[src/rtl/div_pkg.sv]
// rtl/div_pkg.sv - shared types and constants for the 16-by-8 sequential divider
package div_pkg;

    localparam int DIVIDEND_W_DEF = 16;
    localparam int DIVISOR_W_DEF  = 8;
    localparam int CNT_W          = 4;

    localparam logic [15:0] ZERO_DIV_QUOT = 16'hFFFF;

    typedef enum logic [1:0] {
        IDLE = 2'd0,
        CALC = 2'd1,
        DONE = 2'd2
    } div_state_t;

endpackage

[src/rtl/div_step.sv]
// rtl/div_step.sv - one combinational restoring-division step
module div_step #(
    parameter int W = 8
) (
    input  logic [W:0]   i_rem,
    input  logic         i_bit,
    input  logic [W-1:0] i_divisor,
    output logic [W:0]   o_rem,
    output logic         o_qbit
);

    logic [W+1:0] w_shift;
    logic         w_ge;

    // One spare bit on top keeps the compare exact even if the incoming remainder is wide.
    assign w_shift = {i_rem, i_bit};
    assign w_ge    = (w_shift >= {2'b00, i_divisor});
    assign o_qbit  = w_ge;
    assign o_rem   = w_ge ? (W+1)'(w_shift - {2'b00, i_divisor}) : w_shift[W:0];

endmodule

[src/rtl/vedic_8X8.sv]
// rtl/vedic_8X8.sv - 8x8 unsigned multiplier from 4x4 vertical/crosswise partials (only with DIV_SELF_CHECK_EN)
`ifdef DIV_SELF_CHECK_EN
module vedic_8X8 (
    input  logic [7:0]  a,
    input  logic [7:0]  b,
    output logic [15:0] p
);

    logic [7:0]  w_ll;
    logic [7:0]  w_lh;
    logic [7:0]  w_hl;
    logic [7:0]  w_hh;
    logic [15:0] w_mid;

    assign w_ll  = a[3:0] * b[3:0];
    assign w_lh  = a[3:0] * b[7:4];
    assign w_hl  = a[7:4] * b[3:0];
    assign w_hh  = a[7:4] * b[7:4];
    assign w_mid = {8'h00, w_lh} + {8'h00, w_hl};
    assign p     = {8'h00, w_ll} + {w_mid[11:0], 4'h0} + {w_hh, 8'h00};

endmodule
`endif

[src/rtl/seq_divider_16_by_8.sv]
// rtl/seq_divider_16_by_8.sv - iterative restoring divider, one quotient bit per clock
// Optional product-based result self-check enabled by defining DIV_SELF_CHECK_EN.
module seq_divider_16_by_8
    import div_pkg::*;
#(
    parameter int DIVIDEND_W = DIVIDEND_W_DEF,
    parameter int DIVISOR_W  = DIVISOR_W_DEF
) (
    input  logic                  clk,
    input  logic                  rst_n,
    input  logic                  in_valid,
    output logic                  in_ready,
    input  logic [DIVIDEND_W-1:0] dividend,
    input  logic [DIVISOR_W-1:0]  divisor,
    output logic                  out_valid,
    input  logic                  out_ready,
    output logic [DIVIDEND_W-1:0] quotient,
    output logic [DIVISOR_W-1:0]  remainder,
    output logic                  div_by_zero,
    output logic                  check_err
);

    div_state_t            r_state;
    div_state_t            w_next_state;
    logic [CNT_W-1:0]      r_count;
    logic [DIVISOR_W:0]    r_rem;
    logic [DIVISOR_W-1:0]  r_divisor;
    logic [DIVIDEND_W-1:0] r_dq;
    logic [DIVIDEND_W-1:0] r_quotient;
    logic [DIVISOR_W-1:0]  r_remainder;
    logic                  r_div_by_zero;
    logic                  r_out_valid;
    logic [DIVISOR_W:0]    w_next_rem;
    logic                  w_qbit;
    logic                  w_last;

    div_step #(.W(DIVISOR_W)) u_step (
        .i_rem     (r_rem),
        .i_bit     (r_dq[DIVIDEND_W-1]),
        .i_divisor (r_divisor),
        .o_rem     (w_next_rem),
        .o_qbit    (w_qbit)
    );

    assign w_last = (r_count == '1);

    always_comb begin
        w_next_state = r_state;
        case (r_state)
            IDLE: if (in_valid) w_next_state = (divisor == '0) ? DONE : CALC;
            CALC: if (w_last) w_next_state = DONE;
            DONE: if (out_ready) w_next_state = IDLE;
            default: w_next_state = IDLE;
        endcase
    end

    // r_dq starts as the dividend and fills with quotient bits as dividend bits leave the top.
    always_ff @(posedge clk or negedge rst_n) begin
        if (!rst_n) begin
            r_state       <= IDLE;
            r_count       <= '0;
            r_rem         <= '0;
            r_divisor     <= '0;
            r_dq          <= '0;
            r_quotient    <= '0;
            r_remainder   <= '0;
            r_div_by_zero <= 1'b0;
            r_out_valid   <= 1'b0;
        end else begin
            r_state     <= w_next_state;
            r_out_valid <= (w_next_state == DONE);
            case (r_state)
                IDLE: begin
                    if (in_valid) begin
                        r_divisor     <= divisor;
                        r_dq          <= dividend;
                        r_rem         <= '0;
                        r_count       <= '0;
                        r_div_by_zero <= (divisor == '0);
                        if (divisor == '0) begin
                            r_quotient  <= DIVIDEND_W'(ZERO_DIV_QUOT);
                            r_remainder <= dividend[DIVISOR_W-1:0];
                        end
                    end
                end
                CALC: begin
                    r_rem   <= w_next_rem;
                    r_dq    <= {r_dq[DIVIDEND_W-2:0], w_qbit};
                    r_count <= r_count + CNT_W'(1);
                    if (w_last) begin
                        r_quotient  <= {r_dq[DIVIDEND_W-2:0], w_qbit};
                        r_remainder <= w_next_rem[DIVISOR_W-1:0];
                    end
                end
                default: ;
            endcase
        end
    end

    assign in_ready    = (r_state == IDLE);
    assign out_valid   = r_out_valid;
    assign quotient    = r_quotient;
    assign remainder   = r_remainder;
    assign div_by_zero = r_div_by_zero;

`ifdef DIV_SELF_CHECK_EN
    logic [DIVIDEND_W-1:0]           r_dividend_chk;
    logic [2*DIVISOR_W-1:0]          w_p_lo;
    logic [2*DIVISOR_W-1:0]          w_p_hi;
    logic [DIVIDEND_W+DIVISOR_W-1:0] w_recon;

    always_ff @(posedge clk or negedge rst_n) begin
        if (!rst_n) begin
            r_dividend_chk <= '0;
        end else if (in_ready && in_valid) begin
            r_dividend_chk <= dividend;
        end
    end

    vedic_8X8 u_mul_lo (.a(r_quotient[7:0]),  .b(r_divisor), .p(w_p_lo));
    vedic_8X8 u_mul_hi (.a(r_quotient[15:8]), .b(r_divisor), .p(w_p_hi));

    assign w_recon   = {8'h00, w_p_lo} + {w_p_hi, 8'h00} + {16'h0000, r_remainder};
    assign check_err = r_out_valid && !r_div_by_zero && (w_recon != {8'h00, r_dividend_chk});
`else
    assign check_err = 1'b0;
`endif

endmodule

[config.mk]
export PLATFORM = ihp-sg13g2
export DESIGN_NAME = seq_divider_16_by_8
export DESIGN_NICKNAME = d
export VERILOG_FILES = /design/src/rtl/div_pkg.sv /design/src/rtl/div_step.sv /design/src/rtl/vedic_8X8.sv /design/src/rtl/seq_divider_16_by_8.sv
export SDC_FILE = /design/constraint.sdc
export NUM_CORES = 1
export LEC_CHECK = 0
export BUFFER_PORTS_ARGS = -buffer_cell sg13g2_buf_2
export CORE_UTILIZATION = 38
export CTS_BUF_LIST = sg13g2_buf_8
export DETAILED_ROUTE_END_ITERATION = 10
export PLACE_DENSITY = 0.66
export RECOVER_POWER = 50
export SLEW_MARGIN = 20
export SYNTH_ARGS = -nofsm -noshare
export SYNTH_HDL_FRONTEND = slang
export SYNTH_SLANG_ARGS = --single-unit
[constraint.sdc]
create_clock -name clk -period 1.45 [get_ports clk]
set_input_delay 0.29 -clock clk [delete_from_list [all_inputs] [get_ports clk]]
set_output_delay 0.29 -clock clk [all_outputs]
set_load 0.01 [all_outputs]
==> impl_metrics.env, run 1 <==
export IMPL_status="finished, violations left"
export IMPL_violations="fanout limit"
export IMPL_seq_area_um2=3139
export IMPL_yosysWarnings=1
export IMPL_diodes=0
export IMPL_crit_family="compound AO/OA/AOI/OAI gates"
export IMPL_hpwl_um=9022
export IMPL_power_uw=7910
export IMPL_io_pin_count=56
export IMPL_p_clk_share_pct=16.8
export IMPL_yosys_most_used_dff="dfrbpq_1"
export IMPL_synth_area_top_cells="dfrbpq_1 (54%), a21oi_1 (6.7%), o21ai_1 (6.6%)"
export IMPL_critPathArrivalTime_ns=1.46
export IMPL_drt_wl_total_um=11280
export IMPL_r2r_end="r_rem[6]$_DFFE_PN0P_"
export IMPL_via_count=2695
export IMPL_first_iter_violations=164
export IMPL_clk_latency_ns=0.22
export IMPL_min_to="r_divisor[4]$_DFFE_PN0P_"
export IMPL_p_comb_share_pct=34.9
export IMPL_tns_ns=0
export IMPL_cts_tree="done"
export IMPL_drt_pass1_iterations=4
export IMPL_rr_worst_depth=9
export IMPL_r2r_start="r_divisor[1]$_DFFE_PN0P_"
export IMPL_metal2_usage_pct=15.96
export IMPL_drv_slew=0
export IMPL_power_share_sequential_pct=48.4
export IMPL_synth_top_area_cell="dfrbpq_1"
export IMPL_die_h_um=158.6
export IMPL_tightest_slew_ns=0.3084
export IMPL_synthDistinctLibCells=27
export IMPL_gr_usage_metal4_pct=0
export IMPL_grt_usage_pct=6.200
export IMPL_final_layout_size_suffix_gt1_share_pct=16.74
export IMPL_synth_top_cell_area_share_pct=54.03
export IMPL_port_buffers=54
export IMPL_fillers=896
export IMPL_grt_util_metal3_pct=9.599
export IMPL_critPathCaptureType="flip-flop"
export IMPL_grt_pass1_wl_um=17960
export IMPL_setup_viol=0
export IMPL_area_delta_synth_final_pct=21.89
export IMPL_p_sw_share_pct=29.08
export IMPL_grt_pass1_vias=2790
export IMPL_postCtsHoldBufs=0
export IMPL_pwr_density_cell_nw_per_um2=1118
export IMPL_final_nets=502
export IMPL_p_sw_uw=2300
export IMPL_whs_path_depth=2
export IMPL_syn_area_um2=5802
export IMPL_antenna_found_initial=0
export IMPL_syn_num_nets=382
export IMPL_intPower_uw=5609
export IMPL_worst_path_most_repeated_cell="o21ai_1"
export IMPL_clockBufferDepth=2
export IMPL_slowest_delay_ns=0.21
export IMPL_die_w_um=158.6
export IMPL_period_needed_ns=1.367
export IMPL_crit_chain="nor2b_1, o21ai_1, a221oi_1, buf_2, o21ai_1, and3_1, nor3_2, xnor2_1, o21ai_1"
export IMPL_synth_area_per_cell_um2=16.39
export IMPL_crit_required_ns=1.54
export IMPL_min_delay_path_class="in2reg"
export IMPL_coreArea_um2=14860
export IMPL_hold_viol=0
export IMPL_worst_path_max_fanout=4
export IMPL_detail_route_antenna_nets=0
export IMPL_fmax_mhz=731.4
export IMPL_grt_setup_unrepaired="yes"
export IMPL_clkTransAtPathRegs_ns=0.03
export IMPL_root_buffer="buf_8"
export IMPL_avgViaCountPerCell=5.710
export IMPL_synth_top_cells_by_count="dfrbpq_1 (64), a21oi_1 (43), o21ai_1 (42)"
export IMPL_die_area_um2=25140
export IMPL_start_util_pct=39.04
export IMPL_drcViolationCount=0
export IMPL_grt_ovfl_total=0
export IMPL_gp_congestion=0.4903
export IMPL_finClkSkew_ns=0.002497
export IMPL_maxSlewHeadroom_pct=87.70
export IMPL_synth_seq_cells=64
export IMPL_clkSinkCount=64
export IMPL_synth_most_common_cell="dfrbpq_1"
export IMPL_multiInputGateArea_um2=2419
export IMPL_cts_made_buffers=17
export IMPL_cp_depth=9
export IMPL_critPathSlowestCell="a221oi_1"
export IMPL_leakage_uw=0.5232
export IMPL_grt_max_degree=17
export IMPL_cts_max_level=4
export IMPL_top_usage_layer="Metal2"
export IMPL_nWellTaps=0
export IMPL_synth_seq_area_share_pct=54.03
export IMPL_min_from="divisor[4]"
export IMPL_drv_fanout=1
export IMPL_r2r_slack_ns=0.08
export IMPL_placementRows=32
export IMPL_crit_buf_inv=1
export IMPL_period_share_pct=94.29
export IMPL_path_class="reg2reg"
export IMPL_cp_start_kind="flip-flop"
export IMPL_ir_drop_uv=19930
export IMPL_syn_inst=354
export IMPL_wl_per_cell_um=23.89
export IMPL_maxCapViolations=0
worst max path at each step:
stage                                   startpoint  slack (ns)                        to
after global routing          r_rem[4]$_DFFE_PN0P_       -0.02      r_rem[4]$_DFFE_PN0P_
final                     r_divisor[1]$_DFFE_PN0P_        0.08      r_rem[6]$_DFFE_PN0P_
after detailed placement                divisor[2]       -0.07  remainder[5]$_DFFE_PN0P_
after CTS                 r_divisor[1]$_DFFE_PN0P_        0.01  remainder[2]$_DFFE_PN0P_
after floorplan           r_divisor[0]$_DFFE_PN0P_        0.02      r_rem[6]$_DFFE_PN0P_
after global placement                  divisor[2]       0.006  remainder[5]$_DFFE_PN0P_
layout make-up:
cell class	instances	area share [%]
timing repair buffer	120	13.80
sequential	64	44.38
tie	1	0.1026
multi-input combinational	246	34.20
clock buffer	17	5.670
inverter	24	1.847
layout by cell type, fill, tap and decap left out, types with 3 or more instances in the layout:
master | Yosys | final
buf_1 | 19 | 68
and3_1 | 3 | 3
nor2_1 | 21 | 19
buf_8 | 0 | 17
nand3_1 | 4 | 4
or2_1 | 4 | 4
dfrbpq_1 | 64 | 62
nand2b_1 | 8 | 8
nor4_1 | 3 | 3
a21o_1 | 8 | 8
inv_1 | 24 | 24
and2_1 | 11 | 10
xnor2_1 | 10 | 10
nor2b_1 | 13 | 12
mux2_1 | 11 | 11
xor2_1 | 3 | 3
nand2_1 | 31 | 31
nor3_1 | 22 | 20
a21oi_1 | 43 | 43
buf_2 | 0 | 50
o21ai_1 | 42 | 42
power groups by stage:
stage,sequential [uW],combinational [uW],clock (uW)
detailed placement,3840,2680,0
CTS,3830,2690,1340
floorplan,3810,1770,0
finish,3820,2760,1330
global placement,3820,2590,0
global route,3910,3070,1430
repair_timing:
| action | CTS | global route |
|---|---|---|
| setup buffers | 0 | 3 |
| gates resized for setup | 0 | 9 |
| endpoints found under the setup margin | 0 | 17 |
registers in the layout, indices dropped and copies added (netlist names):
name and flops:
r_divisor 8, r_rem 9, remainder 8, quotient 16, out_valid 1, r_dq 16
r_state 1, r_count 4, div_by_zero 1
metrics by stage:
stage | worst slack, ns | utilization, % | std cells | hold slack, ns | area (um^2)
final | 0.08284 | 47.58 | 472 | 0.2681 | 7073
after floorplan | 0.01787 | - | 354 | 0.2722 | 5802
after detailed placement | -0.06575 | 44.67 | 452 | 0.2801 | 6639
after global placement | 0.005734 | 44.67 | 452 | 0.2781 | 6639
after CTS | 0.01469 | 47.36 | 469 | 0.2603 | 7040
after global routing | -0.02063 | 47.58 | 472 | 0.2537 | 7073
cell families (layout without fill, tap and decap cells):
group | count (synthesis) | in the layout | share of synthesized area [%]
buffers and inverters | 43 | 161 | 4.628
other | 1 | 1 | 0.1251
AO/OA/AOI/OAI | 96 | 96 | 15.66
multiplexers | 11 | 11 | 3.440
XOR/XNOR | 13 | 13 | 3.252
flip-flops | 64 | 64 | 54.03
AND/OR/NAND/NOR | 126 | 126 | 18.86
worst reg2reg max path, stage delays in order (launching register included):
cell      delay (ns)
dfrbpq_2        0.19
nor2b_1         0.10
o21ai_1         0.09
a221oi_1        0.21
buf_2           0.15
o21ai_1         0.09
and3_1          0.12
nor3_2          0.10
xnor2_1         0.11
o21ai_1         0.09
layer usage:
layer	part of all wire, %	wire, um
Metal4	0.96	108
Metal3	42	4740
Metal2	57	6422
Metal5	0.053	6
Power figures use the tool's default switching activity.
==> run 2: changes to the inputs <==
--- a/config.mk
+++ b/config.mk
@@ -6,10 +6,10 @@
 export NUM_CORES = 1
 export LEC_CHECK = 0
 export BUFFER_PORTS_ARGS = -buffer_cell sg13g2_buf_2
-export CORE_UTILIZATION = 38
+export CORE_UTILIZATION = 40
 export CTS_BUF_LIST = sg13g2_buf_8
 export DETAILED_ROUTE_END_ITERATION = 10
-export PLACE_DENSITY = 0.66
+export PLACE_DENSITY = 0.68
 export RECOVER_POWER = 50
 export SLEW_MARGIN = 20
 export SYNTH_ARGS = -nofsm -noshare
==> run 2 against run 1 <==
The run still ends with fanout limit unresolved. Final area grew 1.6%. Sequential share of layout area fell by 0.68 points. Register-to-register slack lost 0.07 ns. Largest cell class unchanged. Non-clock buffer count increased by 4. Sequential power about the same. Critical path type unchanged. Fmax fell by 4.8%. Utilization up 3.5 points. Setup slack got worse by 0.069 ns. Combinational power is 5% higher. Die area is 3.9% lower.
==> impl_metrics.env, run 2 (synthesis results as in run 1) <==
export IMPL_status="finished, violations left"
export IMPL_violations="fanout limit"
export IMPL_first_iter_violations=132
export IMPL_hpwl_um=8981
export IMPL_grt_max_degree=17
export IMPL_setup_viol=0
export IMPL_clk_latency_ns=0.22
export IMPL_gp_congestion=0.4869
export IMPL_dp_cells=449
export IMPL_worst_path_max_fanout=3
export IMPL_r2r_slack_ns=0.01
export IMPL_avgViaCountPerCell=5.672
export IMPL_area_delta_synth_final_pct=23.86
export IMPL_fmax_mhz=696.1
export IMPL_grt_setup_unrepaired="yes"
export IMPL_antenna_found_initial=0
export IMPL_maxCapViolations=0
export IMPL_min_delay_path_class="in2reg"
export IMPL_final_nets=506
export IMPL_critPathCaptureType="flip-flop"
export IMPL_grt_pass1_wl_um=17620
export IMPL_hold_viol=0
export IMPL_finClkSkew_ns=0.003706
export IMPL_crit_required_ns=1.55
export IMPL_die_area_um2=24160
export IMPL_postCtsHoldBufs=0
export IMPL_whs_ns=0.2638
export IMPL_fin_cells=476
export IMPL_worst_path_most_repeated_cell="buf_2"
export IMPL_place_area_um2=6662
export IMPL_clkSinkCount=64
export IMPL_die_h_um=155.4
export IMPL_pwr_density_cell_nw_per_um2=1123
export IMPL_root_buffer="buf_8"
export IMPL_cts_made_buffers=17
export IMPL_tightest_slew_ns=0.2513
export IMPL_nWellTaps=0
export IMPL_crit_start="r_divisor[0]$_DFFE_PN0P_"
export IMPL_final_layout_size_suffix_gt1_share_pct=20.17
export IMPL_clkTransAtPathRegs_ns=0.03
export IMPL_wl_per_cell_um=23.85
export IMPL_coreArea_um2=14060
export IMPL_drv_fanout=1
export IMPL_cts_tree="done"
export IMPL_path_class="reg2reg"
export IMPL_slowest_delay_ns=0.19
export IMPL_diodes=0
export IMPL_rr_worst_depth=11
export IMPL_drt_wl_total_um=11350
export IMPL_fillers=807
export IMPL_r2r_end="remainder[5]$_DFFE_PN0P_"
export IMPL_crit_chain="nor2b_2, o21ai_1, a221oi_1, buf_2, buf_2, nor2_2, buf_2, xor2_1, nor2_1, xnor2_1, o21ai_1"
export IMPL_utilization_pct=51.11
export IMPL_maxSlewHeadroom_pct=89.98
export IMPL_critPathSlowestCell="dfrbpq_2"
export IMPL_grt_usage_pct=6.578
export IMPL_grt_pass1_vias=2752
export IMPL_period_needed_ns=1.436
export IMPL_start_util_pct=41.26
export IMPL_drcViolationCount=0
export IMPL_final_cell_mix="dfrbpq_1 (61), buf_1 (61), buf_2 (58)"
export IMPL_cp_start_kind="flip-flop"
export IMPL_io_pin_count=56
export IMPL_period_share_pct=99.07
export IMPL_ir_drop_uv=11990
export IMPL_via_count=2700
export IMPL_leakage_uw=0.4738
export IMPL_critPathCapture="remainder[5]$_DFFE_PN0P_"
export IMPL_tns_ns=0
export IMPL_fin_area_um2=7187
export IMPL_die_w_um=155.4
export IMPL_placementRows=31
export IMPL_drt_pass1_iterations=4
export IMPL_clockBufferDepth=2
export IMPL_detail_route_antenna_nets=0
export IMPL_drv_slew=0
export IMPL_grt_ovfl_total=0
export IMPL_cts_max_level=4
export IMPL_critPathArrivalTime_ns=1.54
export IMPL_port_buffers=54
export IMPL_r2r_start="r_divisor[0]$_DFFE_PN0P_"
## run 2: layout make-up
type                    instances  area (um^2)  share of cell area (%)
clock buffers                  17        401.0                   5.579
inverters                      24        130.6                   1.818
multi-input cells             246         2448                   34.06
flip-flops and latches         64         3141                   43.70
tie cells                       1        7.258                  0.1010
repair buffers                124         1060                   14.74
## run 2: what timing repair did
| action | CTS | global route |
|---|---|---|
| pin swaps | 5 | 21 |
| setup buffers | 6 | 4 |
| setup endpoints to repair | 16 | 17 |
| gates resized for setup | 5 | 12 |
## run 2: worst min-delay path by stage
stage / start / to / slack (ns) / cells past startpoint
after floorplan: r_dq[10]$_DFFE_PN0P_ / r_dq[10]$_DFFE_PN0P_ / 0.27 / 2
after global placement: quotient[7]$_DFFE_PN0P_ / quotient[7]$_DFFE_PN0P_ / 0.28 / 2
after detailed placement: quotient[6]$_DFFE_PN0P_ / quotient[6]$_DFFE_PN0P_ / 0.28 / 2
after CTS: divisor[3] / r_divisor[3]$_DFFE_PN0P_ / 0.25 / 2
after global routing: divisor[6] / r_divisor[6]$_DFFE_PN0P_ / 0.25 / 2
final: divisor[3] / r_divisor[3]$_DFFE_PN0P_ / 0.26 / 2
## run 2: through the flow
step / setup slack, ns / power [uW]
finish: 0.01351 / 8072
CTS: 0.01351 / 7988
detailed placement: -0.1112 / 6546
global route: -0.07648 / 8550
global placement: -0.001880 / 6442
floorplan: 0.01787 / 5574
## run 2: per-layer routing
layer / up-vias / routed length (um) / part of all wire (%) / GRT usage (%)
Metal1: 1490 / - / - / -
Metal2: 1167 / 6104 / 54 / 16.71
Metal3: 43 / 5043 / 44 / 10.32
Metal4: 0 / 206 / 1.8 / 0
Metal5: - / 0 / 0 / 0
## run 2: report_power, final
| part | internal, uW | switching, uW |
|---|---|---|
| logic | 1380 | 1530 |
| clock network | 850 | 483 |
| registers | 3460 | 363 |
## run 2: critical path: cells and delay by family (launching register included)
kind	cells	cell delay, ns
simple gates	3	0.24
flops	1	0.19
xor+xnor	2	0.27
compound gates	3	0.34
buf+inv	3	0.30
==> run 3: changes to the inputs <==
--- a/config.mk
+++ b/config.mk
@@ -6,11 +6,12 @@
 export NUM_CORES = 1
 export LEC_CHECK = 0
 export BUFFER_PORTS_ARGS = -buffer_cell sg13g2_buf_2
-export CORE_UTILIZATION = 40
+export CORE_UTILIZATION = 25
 export CTS_BUF_LIST = sg13g2_buf_8
 export DETAILED_ROUTE_END_ITERATION = 10
-export PLACE_DENSITY = 0.68
+export PLACE_DENSITY = 0.48
 export RECOVER_POWER = 50
+export SKIP_CTS_REPAIR_TIMING = 1
 export SLEW_MARGIN = 20
 export SYNTH_ARGS = -nofsm -noshare
 export SYNTH_HDL_FRONTEND = slang
==> run 3 against run 2 <==
The run still ends with fanout limit unresolved. Worst hold slack barely moved. Clock power is essentially flat. Global-route usage shrank 1.7 points. Clock skew shrank 0.00068 ns. Setup slack better by 0.092 ns. First-iteration DRC count shrank 22%. Sequential power hardly changed. Wire length up 8.2%. Critical path depth is 2 lower. Final area fell by 0.33%. Critical path type unchanged.
==> impl_metrics.env, run 3 (synthesis results as in run 1) <==
export IMPL_diodes=0
export IMPL_min_to="r_divisor[2]$_DFFE_PN0P_"
export IMPL_leakage_uw=0.9777
export IMPL_tightest_slew_ns=0.2338
export IMPL_crit_start="r_divisor[0]$_DFFE_PN0P_"
export IMPL_coreArea_um2=22360
export IMPL_avgViaCountPerCell=5.658
export IMPL_place_area_um2=6721
export IMPL_fin_area_um2=7163
export IMPL_drv_fanout=1
export IMPL_whs_path_depth=2
export IMPL_period_needed_ns=1.345
export IMPL_cp_start_kind="flip-flop"
export IMPL_critPathArrivalTime_ns=1.44
export IMPL_area_delta_synth_final_pct=23.45
export IMPL_r2r_start="r_divisor[0]$_DFFE_PN0P_"
export IMPL_grt_ovfl_total=0
export IMPL_grt_pass1_wl_um=19310
export IMPL_status="finished, violations left"
export IMPL_nWellTaps=0
export IMPL_final_cell_mix="buf_1 (72), dfrbpq_1 (62), buf_2 (52)"
export IMPL_via_count=2710
export IMPL_fmax_mhz=743.6
export IMPL_root_buffer="buf_8"
export IMPL_grt_usage_pct=4.909
export IMPL_cts_max_level=4
export IMPL_drv_slew=0
export IMPL_grt_pass1_vias=2910
export IMPL_clk_latency_ns=0.22
export IMPL_maxSlewHeadroom_pct=90.68
export IMPL_min_delay_path_class="in2reg"
export IMPL_clkTransAtPathRegs_ns=0.03
export IMPL_grt_max_degree=17
export IMPL_worst_path_max_fanout=3
export IMPL_period_share_pct=92.75
export IMPL_grt_setup_unrepaired="yes"
export IMPL_die_h_um=187.3
export IMPL_setup_viol=0
export IMPL_clkSinkCount=64
export IMPL_drt_pass1_iterations=4
export IMPL_antenna_found_initial=0
export IMPL_drt_wl_total_um=12280
export IMPL_maxCapViolations=0
export IMPL_pwr_density_cell_nw_per_um2=1122
export IMPL_cts_tree="done"
export IMPL_violations="fanout limit"
export IMPL_port_buffers=54
export IMPL_min_from="divisor[2]"
export IMPL_first_iter_violations=103
export IMPL_clockBufferDepth=2
export IMPL_final_common_cell="buf_1"
export IMPL_r2r_end="r_rem[7]$_DFFE_PN0P_"
export IMPL_tns_ns=0
export IMPL_detail_route_antenna_nets=0
export IMPL_drcViolationCount=0
export IMPL_r2r_slack_ns=0.11
export IMPL_utilization_pct=32.04
export IMPL_hold_viol=0
export IMPL_rr_worst_depth=9
export IMPL_wl_per_cell_um=25.64
export IMPL_fillers=1523
export IMPL_final_layout_size_suffix_gt1_share_pct=17.95
export IMPL_fin_ws_ns=0.1052
export IMPL_critPathCaptureType="flip-flop"
export IMPL_hpwl_um=9719
export IMPL_path_class="reg2reg"
export IMPL_post_place_ws_ns=-0.03569
export IMPL_die_w_um=187.3
export IMPL_die_area_um2=35100
export IMPL_finClkSkew_ns=0.003029
export IMPL_ir_drop_uv=11790
export IMPL_cts_made_buffers=17
export IMPL_gp_congestion=0.4903
export IMPL_final_nets=509
export IMPL_crit_required_ns=1.54
export IMPL_start_util_pct=25.95
export IMPL_io_pin_count=56
export IMPL_placementRows=39
==> run 3: cell type report <==
cell class | instances | area, um^2 | share of cell area, %
tie cells | 1 | 7.258 | 0.1013
repair buffers | 127 | 1047 | 14.62
multi-input cells | 246 | 2439 | 34.04
flip-flops and latches | 64 | 3139 | 43.82
inverters | 24 | 130.6 | 1.824
clock buffers | 17 | 401.0 | 5.598
==> run 3: layer usage <==
layer | vias to the layer above | routed length, um | track usage (%)
Metal5 | - | 0 | 0
Metal4 | 0 | 110 | 0
Metal3 | 21 | 5634 | 8.256
Metal2 | 1186 | 6535 | 11.73
Metal1 | 1503 | - | -
==> run 3: where the power goes <==
group	total, uW	internal [uW]	switching [uW]
Combinational	2860	1360	1500
Clock	1360	850	506
Sequential	3820	3460	359
==> run 3: critical path: stages, from the launching register on <==
cell and delay (ns):
dfrbpq_1 0.18, nor2b_2 0.12, o21ai_1 0.10, a221oi_1 0.20, buf_2 0.14, nor2_2 0.06, mux2_1 0.16, a21oi_2 0.06
xnor2_1 0.12, o21ai_1 0.08
==> run 3: metrics by stage <==
step                      total power [uW]  hold slack (ns)  std cells
after floorplan                       5574           0.2722        354
after CTS                             8011           0.2499        478
final                                 8037           0.2642        479
after detailed placement              6637           0.2806        461
after global routing                  8596           0.2428        479
after global placement                6582           0.2788        461
==> run 3: how the worst max path moves through the flow <==
stage,endpoint,slack (ns),cells after the start
finish,r_rem[7]$_DFFE_PN0P_,0.11,9
global route,r_rem[6]$_DFFE_PN0P_,-0.02,9
CTS,remainder[4]$_DFFE_PN0P_,0.06,9
detailed placement,quotient[4]$_DFFE_PN0P_,-0.04,9
global placement,remainder[6]$_DFFE_PN0P_,-0.04,9
floorplan,r_rem[6]$_DFFE_PN0P_,0.02,8
